`src/rtl/hex_display_arbiter.sv`:
```
// rtl/hex_display_arbiter.sv - round-robin arbiter sharing one hex display between two requesters
module hex_display_arbiter #(
    parameter int WIDTH       = 16,
    parameter int HOLD_CYCLES = 10000000
) (
    input  logic             Clk,
    input  logic             Rst,
    input  logic             req_a,
    input  logic [WIDTH-1:0] data_a,
    input  logic             req_b,
    input  logic [WIDTH-1:0] data_b,
    output logic             ack_a,
    output logic             ack_b,
    output logic [WIDTH-1:0] disp_value,
    output logic             disp_src,
    output logic             disp_valid,
    output logic             busy
);

    localparam int CNT_W = ($clog2(HOLD_CYCLES + 1) > 1) ? $clog2(HOLD_CYCLES + 1) : 1;
    localparam logic [CNT_W-1:0] RELOAD = CNT_W'(HOLD_CYCLES - 1);

    typedef enum logic {
        ST_IDLE = 1'b0,
        ST_HOLD = 1'b1
    } state_t;

    state_t           r_state;
    logic [CNT_W-1:0] r_cnt;
    logic             r_last_src;
    logic             r_ack_a;
    logic             r_ack_b;
    logic [WIDTH-1:0] r_disp_value;
    logic             r_disp_src;
    logic             r_disp_valid;
    logic             r_busy;

    logic w_elig_a;
    logic w_elig_b;
    logic w_can_grant;
    logic w_grant;
    logic w_pick_b;

    // A request is not eligible while its own ack is high, so a requester that
    // has not yet dropped req cannot be captured twice.
    always_comb begin
        w_elig_a    = req_a & ~r_ack_a;
        w_elig_b    = req_b & ~r_ack_b;
        w_can_grant = (r_state == ST_IDLE) || (r_cnt == '0);
        w_grant     = w_can_grant & (w_elig_a | w_elig_b);
        w_pick_b    = w_elig_b & (~w_elig_a | ~r_last_src);
    end

    always_ff @(posedge Clk or negedge Rst) begin
        if (!Rst) begin
            r_state      <= ST_IDLE;
            r_cnt        <= '0;
            r_last_src   <= 1'b1;
            r_ack_a      <= 1'b0;
            r_ack_b      <= 1'b0;
            r_disp_value <= '0;
            r_disp_src   <= 1'b0;
            r_disp_valid <= 1'b0;
            r_busy       <= 1'b0;
        end else begin
            r_ack_a <= 1'b0;
            r_ack_b <= 1'b0;
            if (w_grant) begin
                r_state      <= ST_HOLD;
                r_cnt        <= RELOAD;
                r_last_src   <= w_pick_b;
                r_ack_a      <= ~w_pick_b;
                r_ack_b      <= w_pick_b;
                r_disp_value <= w_pick_b ? data_b : data_a;
                r_disp_src   <= w_pick_b;
                r_disp_valid <= 1'b1;
                r_busy       <= 1'b1;
            end else if (r_state == ST_HOLD) begin
                if (r_cnt != '0) begin
                    r_cnt <= r_cnt - 1'b1;
                end else begin
                    r_state <= ST_IDLE;
                    r_busy  <= 1'b0;
                end
            end
        end
    end

    assign ack_a      = r_ack_a;
    assign ack_b      = r_ack_b;
    assign disp_value = r_disp_value;
    assign disp_src   = r_disp_src;
    assign disp_valid = r_disp_valid;
    assign busy       = r_busy;

endmodule

```
`config.mk`:
```
export PLATFORM = ihp-sg13g2
export DESIGN_NAME = hex_display_arbiter
export DESIGN_NICKNAME = d
export VERILOG_FILES = /design/src/rtl/hex_display_arbiter.sv
export SDC_FILE = /design/constraint.sdc
export NUM_CORES = 1
export LEC_CHECK = 0
export BUFFER_PORTS_ARGS = -buffer_cell sg13g2_buf_4
export CAP_MARGIN = 40
export CORE_UTILIZATION = 55
export CTS_CLUSTER_SIZE = 6
export DETAILED_ROUTE_END_ITERATION = 10
export PLACE_DENSITY = 0.92
export SLEW_MARGIN = 0
export SYNTH_ARGS = -nofsm -noshare
export SYNTH_HDL_FRONTEND = slang
export SYNTH_SLANG_ARGS = --single-unit
```
`constraint.sdc`:
```
create_clock -name Clk -period 1.9 [get_ports Clk]
set_input_delay 0.19 -clock Clk [delete_from_list [all_inputs] [get_ports Clk]]
set_output_delay 0.19 -clock Clk [all_outputs]
set_load 0.01 [all_outputs]
```
Word level (Yosys, flattened, before mapping)
Cells that the tools add are included.

word-level totals
  bits in registers = 47
  output and inout bits = 21
  logic and storage cells = 42

operators by class
  add/sub/neg operators = 1
  eq/ne operators = 1
  multiplexer cells = 12
  bitwise logic cells = 12
  reductions and logical operators = 7

operator list
  operator                 count
  $mux W24                 3
  $logic_not A24 Y1        1
  $reduce_bool A24 Y1      1
  $sub A24 B1 Y24 const B  1
  $mux W16                 1
  $mux W1                  8
  $not A1 Y1               6
  $and A1 B1 Y1            4
  $reduce_and A2 Y1        2
  $reduce_bool A2 Y1       2
  $ne A2 B2 Y1 const B     1
  $or A1 B1 Y1             2
  $logic_or A1 B1 Y1       1

Longest topological paths before layout
Gate-level depths: netlist of run 1.

  depth in word-level cells = 7
  mapped depth = 8
  depth with buffers taken out = 5

Worst setup path before layout of run 1
OpenSTA, ideal clock, no wires.

  kind = register to register
  start point = register r_cnt[2]
  end point = register r_disp_value[0] (netlist: disp_value[0])
  library setup time = 0.122 ns
  arrival = 1.204 ns
  required time = 1.778 ns
  slack = 0.574 ns
  cell stages (with the launch flop) = 8
  cells stage by stage = dfrbpq_1 > nor4_2 > and4_1 > a21oi_2 > nor2_2 > buf_8 > buf_16 > mux2_1

on the way
  longest elaborated chain between the ends = 3

ends and longest elaborated chain
  what                    line  source
  start, declared         29    logic [CNT_W-1:0] r_cnt;
  start signal, assigned  80    r_cnt <= r_cnt - 1'b1;
  $logic_not A24 Y1       49    w_can_grant = (r_state == ST_IDLE) || (r_cnt == '0);
  $logic_or A1 B1 Y1      49
  $and A1 B1 Y1           50    w_grant = w_can_grant & (w_elig_a | w_elig_b);
  end signal, assigned    74    r_disp_value <= w_pick_b ? data_b : data_a;
  end, declared           33    logic [WIDTH-1:0] r_disp_value;

Every way passes these cells.
A chain may end at the register's enable or synchronous reset.

Final worst setup path of run 1
  start point = register r_cnt[19]
  end point = register r_cnt[1]

on the way
  longest elaborated chain between the ends = 5

ends and longest elaborated chain
  what                                 line
  $logic_not A24 Y1                    49
  $logic_or A1 B1 Y1                   49
  $and A1 B1 Y1                        50
  $reduce_bool A2 Y1 (no source line)  -
  $reduce_and A2 Y1 (no source line)   -

Several ways; a longest one is shown, not always the timed one.

==> impl_metrics.env, run 1 <==
export IMPL_antenna_found_initial=0
export IMPL_coreArea_um2=7760
export IMPL_grt_ovfl_total=0
export IMPL_fin_tns_setup_ps=0
export IMPL_n_antenna_cell=0
export IMPL_dp_hpwl_mm=6.20
export IMPL_cts_setup_buffers=0
export IMPL_num_rows=23
export IMPL_slew_viol_final=0
export IMPL_crit_type="reg -> reg"
export IMPL_crit_path_frequent_cell="o21ai_1"
export IMPL_clk_pin_slew_worst_paths_ps=50
export IMPL_gp_congestion=0.519
export IMPL_rsz0062_at_grt="false"
export IMPL_final_util_pct=69.5
export IMPL_drv_fanout=0
export IMPL_viasPerCell=6.21
export IMPL_maxSlewHeadroom_pct=85.6
export IMPL_dp_slack_ps=258
export IMPL_grt_pass1_wl_mm=12.6
export IMPL_max_vdd_ir_drop_mv=3.63
export IMPL_combPwrFrac_pct=14.9
export IMPL_finalHoldViolations=0
export IMPL_period_minus_slack_ps=1700
export IMPL_cts_tree="done"
export IMPL_track_usage_pct=7.34
export IMPL_h_tree_depth=3
export IMPL_outcome="complete, no violations"
export IMPL_via_count=1900
export IMPL_n_tap_cell=0
export IMPL_cts_resized=0
export IMPL_reg2reg_from="r_cnt[19]"
export IMPL_regToRegSetupSlack_ps=200
export IMPL_syn_nets=263
export IMPL_io_buffers=56
export IMPL_setup_viol=0
export IMPL_avgSynthCellArea_um2=19.5
export IMPL_first_pass_iters=4
export IMPL_clock_skew_ps=6.60
export IMPL_cpPeakStageDelay_ps=380
export IMPL_nNetsFinal=343
export IMPL_synth_seq_cells=47
export IMPL_crit_fanout=7
export IMPL_p_sw_w=0.000415
export IMPL_end_kind="flop"
export IMPL_io_pins=57
export IMPL_p_int_w=0.00187
export IMPL_dieArea_um2=15600
export IMPL_drt_iter0_markers=55
export IMPL_numCtsBuffers=9
export IMPL_hold_path_class="in -> async"
export IMPL_die_w_um=125
export IMPL_grt_pass1_vias=2003
export IMPL_cp_start_kind="flop"
export IMPL_cts_hold_buf=0
export IMPL_worst_pin_slew_ps=362
export IMPL_powerDensity_nw_per_um2=424
export IMPL_cts_root_buf="buf_4"
export IMPL_setup_slack_ps=202
export IMPL_yosysSeqAreaShare_pct=51.9
export IMPL_leakage_nw=187
export IMPL_max_freq_mhz=589
export IMPL_wirelength_mm=7.80
export IMPL_reg2reg_depth=6
export IMPL_drive_gt1_share_pct=22.5
export IMPL_cts_sinks=47
export IMPL_ff_latch_area_um2=2300
export IMPL_insertion_delay_ps=230
export IMPL_clockBufferDepth=2
export IMPL_dieHeight_um=125
export IMPL_maxCapViolCount=0
export IMPL_multi_input_area_um2=1890
export IMPL_netlist_instances=227
export IMPL_timing_final_crit_share_pct=89.4
export IMPL_area_growth_pct=21.6
export IMPL_p_sw_share_pct=18.2
export IMPL_synth_area_um2=4440
export IMPL_synth_cell_types=31
export IMPL_drtAntennaViolNets=0
export IMPL_fillers=362
export IMPL_drc=0
export IMPL_initial_utilization_pct=57.2
export IMPL_critPathSlowestCell="o21ai_1"
export IMPL_clkPwrFrac_pct=16.5
export IMPL_arrival_ps=1800
export IMPL_yosys_warnings=1
export IMPL_wl_per_cell_um=25.5
export IMPL_worstPathCellList="nor4_1 -> nand4_1 -> o21ai_1 -> buf_1 -> a21o_1 -> o21ai_1"
export IMPL_p_seq_share_pct=68.6
export IMPL_reg2reg_to="r_cnt[1]"
export IMPL_grt_max_degree=9
export IMPL_crit_required_ps=2000
## layout by cell type, fill, tap and decap left out, drive strengths merged, types with 3 or more instances in the layout
cell type | Yosys | layout
buf | 10 | 88
a221oi | 4 | 4
mux2 | 44 | 44
nor2 | 14 | 14
a21oi | 6 | 6
inv | 15 | 16
nand2 | 8 | 8
a22oi | 4 | 4
nand2b | 4 | 4
or2 | 6 | 6
xnor2 | 3 | 3
o21ai | 23 | 23
nand4 | 3 | 3
nor4 | 5 | 5
a21o | 4 | 4
nor3 | 13 | 13
dfrbpq | 47 | 47
nand3 | 4 | 4
## stage by stage
step | total power [W] | hold WS (ps) | instances | instance area, µm²
floorplan | 0.00175 | 270 | 227 | 4440
global placement | 0.00191 | 280 | 296 | 5260
detailed placement | 0.00192 | 284 | 296 | 5260
CTS | 0.00230 | 125 | 306 | 5390
global route | 0.00238 | 109 | 306 | 5390
finish | 0.00228 | 138 | 306 | 5390
## critical path: cells and delay by family (launching register included)
family	cells	cell delay, ps
flip-flops	1	210
AO/OA/AOI/OAI	3	570
buffers and inverters	1	210
AND/OR/NAND/NOR	2	590
## power groups by stage
stage               registers (W)  logic [W]  clock network [W]
floorplan                 0.00158   0.000175                  0
CTS                       0.00157   0.000341           0.000387
global route              0.00158   0.000374           0.000426
detailed placement        0.00159   0.000339                  0
finish                    0.00157   0.000340           0.000377
global placement          0.00158   0.000328                  0
## registers in the layout, indices dropped and copies added, names as in the netlist
register / flops
ack_a: 1
r_last_src: 1
disp_value: 16
disp_src: 1
r_cnt: 24
r_state: 1
busy: 1
ack_b: 1
disp_valid: 1
## cells in the mapped netlist
| cell | number | area, µm² |
|---|---|---|
| nor4_2 | 1 | 21.8 |
| a21oi_2 | 1 | 14.5 |
| nor2b_1 | 2 | 18.1 |
| or3_1 | 2 | 25.4 |
| a22oi_1 | 4 | 43.4 |
| nand4_1 | 3 | 32.7 |
| and4_1 | 2 | 29.0 |
| nand3b_1 | 1 | 12.7 |
| mux2_1 | 44 | 798 |
| buf_8 | 2 | 47.2 |
| xnor2_1 | 3 | 43.5 |
| nand2b_1 | 4 | 36.3 |
| buf_4 | 2 | 29.0 |
| buf_16 | 1 | 45.4 |
| nor2_2 | 1 | 10.9 |
| or2_1 | 6 | 54.4 |
| buf_2 | 1 | 9.07 |
| nand3_1 | 4 | 36.3 |
| nand2_1 | 8 | 58.1 |
| a21oi_1 | 5 | 45.4 |
| nor4_1 | 4 | 43.5 |
| and2_1 | 1 | 9.07 |
| inv_1 | 15 | 81.6 |
| or4_1 | 2 | 29.0 |
| a221oi_1 | 4 | 58.1 |
| a21o_1 | 4 | 50.8 |
| nor2_1 | 13 | 94.3 |
| nor3_1 | 13 | 118 |
| dfrbpq_1 | 47 | 2300 |
| buf_1 | 4 | 29.0 |
| o21ai_1 | 23 | 209 |
## worst max path at each step
stage | from | endpoint | slack [ps] | cells after the start
final | r_cnt[19] | r_cnt[1] | 200 | 6
after detailed placement | r_cnt[15] | disp_value[9] | 260 | 6
after CTS | r_cnt[14] | disp_value[5] | 240 | 6
after global routing | r_cnt[15] | disp_value[10] | 80 | 6
after global placement | r_cnt[14] | r_cnt[20] | 310 | 6
after floorplan | r_cnt[2] | disp_value[0] | 570 | 7
## logic make-up (layout without fill, tap and decap cells)
family	after synthesis	count (layout)	share of synthesized area [%]
AOI/OAI and AO/OA	41	41	9.49
xor gates and xnor gates	3	3	0.982
buffers and inverters	25	104	5.44
DFF	47	47	51.9
muxes	44	44	18.0
and+or+nand+nor	67	67	14.2
## layer usage
metal | share of wire [%] | wire length [µm] | global-route usage [%] | vias up
Metal5 | 0 | 0 | 0 | -
Metal4 | 1.8 | 139 | 0 | 0
Metal3 | 38 | 2970 | 9.67 | 26
Metal2 | 60 | 4690 | 21.2 | 862
Metal1 | - | - | - | 1012
## final cells by class
type,instances,area share (%)
clock inverter,1,0.101
timing repair buffer,79,18.2
sequential,47,42.7
multi-input combinational,155,35.1
clock buffer,9,2.42
inverter,15,1.51
Power figures use the tool's default switching activity.
==> run 2: changes to the inputs <==
- CORE_MARGIN: default -> 35
==> run 2 against run 1 <==
Final cell count fell by 0.65%. Non-clock buffer count fell by 2. Sequential power is essentially flat. Clock skew hardly changed. Routed wire length grew 21%. Combinational power rose by 3%. Design area is 0.24% lower.
==> impl_metrics.env, run 2 (synthesis results as in run 1) <==
export IMPL_finalHoldViolations=0
export IMPL_hold_path_class="in -> async"
export IMPL_outcome="complete, no violations"
export IMPL_setup_viol=0
export IMPL_cts_sinks=47
export IMPL_wl_per_cell_um=31.0
export IMPL_drt_iter0_markers=141
export IMPL_numCtsBuffers=9
export IMPL_n_antenna_cell=0
export IMPL_grt_ovfl_total=0
export IMPL_end_kind="flop"
export IMPL_cts_setup_buffers=0
export IMPL_cts_resized=0
export IMPL_cts_hold_buf=0
export IMPL_clock_skew_ps=6.22
export IMPL_top_register="r_cnt"
export IMPL_via_count=1942
export IMPL_cts_tree="done"
export IMPL_n_tap_cell=0
export IMPL_track_usage_pct=4.97
export IMPL_insertion_delay_ps=220
export IMPL_slew_viol_final=0
export IMPL_grt_pass1_wl_mm=14.3
export IMPL_regToRegSetupSlack_ps=200
export IMPL_viasPerCell=6.39
export IMPL_max_vdd_ir_drop_mv=3.78
export IMPL_clk_pin_slew_worst_paths_ps=50
export IMPL_drive_gt1_share_pct=23.0
export IMPL_wirelength_mm=9.42
export IMPL_cts_root_buf="buf_4"
export IMPL_dieArea_um2=25500
export IMPL_rsz0062_at_grt="false"
export IMPL_crit_required_ps=2010
export IMPL_initial_utilization_pct=56.8
export IMPL_fin_tns_setup_ps=0
export IMPL_layout_common_cells="buf_4 (65), dfrbpq_1 (47), mux2_1 (44)"
export IMPL_die_w_um=160
export IMPL_cp_start_kind="flop"
export IMPL_first_pass_iters=4
export IMPL_crit_type="reg -> reg"
export IMPL_coreArea_um2=7800
export IMPL_max_freq_mhz=588
export IMPL_dieHeight_um=160
export IMPL_gp_congestion=0.528
export IMPL_place_area_um2=5250
export IMPL_drtAntennaViolNets=0
export IMPL_io_buffers=56
export IMPL_crit_fanout=8
export IMPL_maxSlewHeadroom_pct=85.4
export IMPL_drv_fanout=0
export IMPL_period_minus_slack_ps=1700
export IMPL_route_metal3_wl_mm=3.50
export IMPL_antenna_found_initial=0
export IMPL_powerDensity_nw_per_um2=427
export IMPL_grt_pass1_vias=1995
export IMPL_grt_max_degree=9
export IMPL_io_pins=57
export IMPL_final_common_cell="buf_4"
export IMPL_num_rows=23
export IMPL_final_util_pct=69.0
export IMPL_h_tree_depth=3
export IMPL_dp_hpwl_mm=7.63
export IMPL_worst_pin_slew_ps=367
export IMPL_drt_metal2_wl_mm=5.60
export IMPL_arrival_ps=1810
export IMPL_maxCapViolCount=0
export IMPL_nNetsFinal=341
export IMPL_area_growth_pct=21.3
export IMPL_drc=0
export IMPL_largest_reg_flops=24
export IMPL_timing_final_crit_share_pct=89.5
export IMPL_wl_metal4_um=284
export IMPL_clockBufferDepth=2
export IMPL_fin_area_um2=5380
export IMPL_leakage_nw=193
## run 2: worst max-delay path: stages (launching register included)
cell and delay, ps:
dfrbpq_1 230, nor3_1 290, and4_1 300, a21oi_2 110
nor2_2 190, buf_1 250, mux2_1 220
## run 2: per-stage QoR
stage	power, W	hold slack [ps]	cells	setup slack (ps)
final	0.00230	183	304	199
after global routing	0.00238	160	304	63.4
after CTS	0.00231	172	304	220
after detailed placement	0.00193	288	294	268
after global placement	0.00191	282	294	338
after floorplan	0.00175	270	227	574
## run 2: metal layers
layer	track usage (%)	share of wire [%]	up-vias
Metal5	0	0.44	-
Metal4	0	3.0	2
Metal3	6.44	37	45
Metal2	14.3	59	886
Metal1	-	-	1009
## run 2: area by class of cell
cell class,instances,area [µm²]
inverter,15,81.6
clock inverter,1,5.44
timing repair buffer,77,969
multi-input combinational,155,1890
sequential,47,2300
fill,342,2420
clock buffer,9,131
## run 2: worst paths after layout
check / from / endpoint / cells past startpoint
setup / recovery: r_cnt[14] / disp_value[2] / 6
max in group asynchronous: Rst / r_cnt[2] / 3
hold / removal: Rst / busy / 1
min in group Clk: data_a[0] / disp_value[0] / 3
hold reg to reg: disp_valid / disp_valid / 1
setup reg to reg: r_cnt[14] / disp_value[2] / 6
## run 2: power by group
| group | internal [W] | switching (W) |
|---|---|---|
| logic | 0.000197 | 0.000152 |
| clock network | 0.000176 | 0.000202 |
| registers | 0.00149 | 0.0000748 |
| total | 0.00187 | 0.000429 |
==> run 3: changes to the inputs <==
- ABC_AREA: default -> 1
- CORE_UTILIZATION: 55 -> 49
- PLACE_DENSITY: 0.92 -> 0.87
- clock period: 1.9 -> 1.4 ns (I/O delays scaled with it)
==> run 3 against run 2 <==
The run now ends with negative setup slack unresolved. Routed wire length grew 2.7%. Register-to-register slack got worse by 230 ps. Design area rose by 8.3%. Critical path depth up 6. Setup slack worse by 230 ps. Die area is 4.0% higher. Power increased by 5.5%. Clock power up 53%. Utilization rose by 3.4 points. Final cell count is 32% higher. Largest cell class unchanged.
==> impl_metrics.env, run 3 <==
export IMPL_layout_common_cells="buf_4 (70), nand2_1 (52), o21ai_1 (46)"
export IMPL_n_tap_cell=0
export IMPL_drt_iter0_markers=94
export IMPL_largest_reg_flops=24
export IMPL_crit_fanout=5
export IMPL_drc=0
export IMPL_dp_slack_ps=-40.3
export IMPL_setup_viol=21
export IMPL_io_pins=57
export IMPL_critPathBufInv=2
export IMPL_final_common_cell="buf_4"
export IMPL_gp_congestion=0.572
export IMPL_cts_sinks=47
export IMPL_cts_hold_buf=0
export IMPL_grt_pass1_vias=2205
export IMPL_initial_utilization_pct=52.6
export IMPL_grt_util_metal3_pct=8.73
export IMPL_die_w_um=163
export IMPL_drive_gt1_share_pct=27.5
export IMPL_coreArea_um2=8050
export IMPL_rsz0062_at_grt="true"
export IMPL_outcome="finished, violations left"
export IMPL_timing_final_crit_share_pct=102
export IMPL_end_kind="flop"
export IMPL_grt_ovfl_total=0
export IMPL_maxCapViolCount=0
export IMPL_area_growth_pct=37.7
export IMPL_drv_fanout=0
export IMPL_num_rows=23
export IMPL_synth_seq_cells=47
export IMPL_yosys_warnings=1
export IMPL_max_freq_mhz=698
export IMPL_h_tree_depth=3
export IMPL_yosysSeqAreaShare_pct=54.4
export IMPL_viasPerCell=5.49
export IMPL_crit_path_frequent_cell="nand2_2"
export IMPL_cts_root_buf="buf_4"
export IMPL_powerDensity_nw_per_um2=415
export IMPL_leakage_nw=190
export IMPL_top_usage_layer="Metal2"
export IMPL_grt_use_metal4_pct=0
export IMPL_cts_tree="done"
export IMPL_synth_common_cells="nand2_1 (61), dfrbpq_1 (47), o21ai_1 (46), inv_1 (30), nand2b_1 (24)"
export IMPL_dieHeight_um=163
export IMPL_numCtsBuffers=9
export IMPL_grt_pass1_wl_mm=14.6
export IMPL_arrival_ps=1540
export IMPL_cp_start_kind="flop"
export IMPL_worstPathCellList="nor2_2 -> nand2_2 -> nor2_2 -> nand4_1 -> nor3_2 -> nand4_1 -> nand2_2 -> nand2_2 -> buf_8 -> buf_2 -> nand2_1 -> o21ai_1"
export IMPL_synth_cell_types=19
export IMPL_top_register="r_cnt"
export IMPL_track_usage_pct=4.94
export IMPL_finalHoldViolations=0
export IMPL_hold_path_class="in -> async"
export IMPL_ys_flop_type="dfrbpq_1"
export IMPL_dp_hpwl_mm=7.41
export IMPL_period_minus_slack_ps=1430
export IMPL_antenna_found_initial=0
export IMPL_synth_top_area_share_pct=54.4
export IMPL_final_util_pct=72.4
export IMPL_worst_pin_slew_ps=232
export IMPL_clockBufferDepth=2
export IMPL_synth_area_um2=4230
export IMPL_insertion_delay_ps=230
export IMPL_n_antenna_cell=0
export IMPL_avgSynthCellArea_um2=15.0
export IMPL_crit_family="simple AND/OR/NAND/NOR gates"
export IMPL_grt_max_degree=9
export IMPL_slew_viol_final=0
export IMPL_synth_most_common_cell="nand2_1"
export IMPL_cpPeakStageDelay_ps=200
export IMPL_clock_skew_ps=3.64
export IMPL_use_metal2_pct=11.3
export IMPL_wl_per_cell_um=24.2
export IMPL_critPathSlowestCell="dfrbpq_2"
export IMPL_crit_required_ps=1510
export IMPL_setup_slack_ps=-33.5
export IMPL_nNetsFinal=431
export IMPL_max_vdd_ir_drop_mv=5.87
export IMPL_maxSlewHeadroom_pct=90.7
export IMPL_netlist_instances=282
export IMPL_netlist_top_cells_area="dfrbpq_1 (54%), nand2_1 (10%), o21ai_1 (9.9%), nand2b_1 (5.1%), inv_1 (3.9%)"
export IMPL_synth_top_area_cell="dfrbpq_1"
export IMPL_io_buffers=56
export IMPL_drtAntennaViolNets=0
export IMPL_violations="negative setup slack"
export IMPL_first_pass_iters=4
export IMPL_clk_pin_slew_worst_paths_ps=50
export IMPL_syn_nets=318
export IMPL_crit_type="reg -> reg"
export IMPL_via_count=2194
export IMPL_wirelength_mm=9.68
export IMPL_dieArea_um2=26600
-- run 3: cell types whose count changed after synthesis, sizes merged, moves of 8 or more --
cell | previous run | this run
inv | 15 | 30
mux2 | 44 | 0
nand2 | 8 | 65
nand2b | 4 | 24
nand3 | 4 | 12
nor2 | 14 | 24
o21ai | 23 | 46
-- run 3: layer usage --
| layer | wire [µm] | part of all wire [%] | up-vias |
|---|---|---|---|
| Metal5 | 0 | 0 | - |
| Metal4 | 373 | 3.9 | 0 |
| Metal3 | 4760 | 49 | 60 |
| Metal2 | 4540 | 47 | 956 |
| Metal1 | - | - | 1178 |
-- run 3: cell families (layout without fill, tap and decap cells) --
kind of cell	count (synthesis)	count (layout)	share of synthesized area, %
buffers and inverters	40	158	6.43
AOI/OAI and AO/OA	53	53	11.5
DFF	47	47	54.4
and+or+nand+nor	142	142	27.7
-- run 3: final cells by class --
type / instances / area (µm²)
clock buffer: 15 / 174
clock inverter: 1 / 5.44
fill: 345 / 2220
inverter: 30 / 171
multi-input combinational: 195 / 1720
sequential: 47 / 2310
timing repair buffer: 112 / 1450
-- run 3: report_power, final --
group / switching (W) / internal, W / total, W
registers: 0.000000654 / 0.00173 / 0.00173
clock network: 0.000291 / 0.000286 / 0.000577
logic: 0.0000494 / 0.0000684 / 0.000118
total: 0.000341 / 0.00208 / 0.00242
-- run 3: through the flow --
step / cell area [µm²] / power (W) / setup TNS, ps / hold WS (ps) / std cells
after global placement: 5250 / 0.00186 / 0 / 278 / 365
after floorplan: 4300 / 0.00178 / -4160 / 237 / 282
after CTS: 5750 / 0.00244 / -1040 / 112 / 401
after global routing: 5830 / 0.00250 / -4970 / 100 / 400
after detailed placement: 5250 / 0.00186 / -293 / 283 / 365
final: 5830 / 0.00242 / -333 / 121 / 400
-- run 3: worst paths after layout --
check                                 to          start  slack [ps]  cells after the start
min in group Clk           disp_value[5]      data_b[5]         140                      3
max                           r_last_src       r_cnt[4]         -30                     12
min reg2reg                disp_value[9]  disp_value[9]         290                      2
min                        disp_value[1]            Rst         120                      1
max in group asynchronous      r_cnt[11]            Rst         810                      3
max reg2reg                   r_last_src       r_cnt[4]         -30                     12
-- run 3: timing repair --
action | in CTS | in global routing
pin swaps | 17 | 13
setup buffers | 20 | 7
gates resized for setup | 26 | 18
endpoints found under the setup margin | 25 | 47
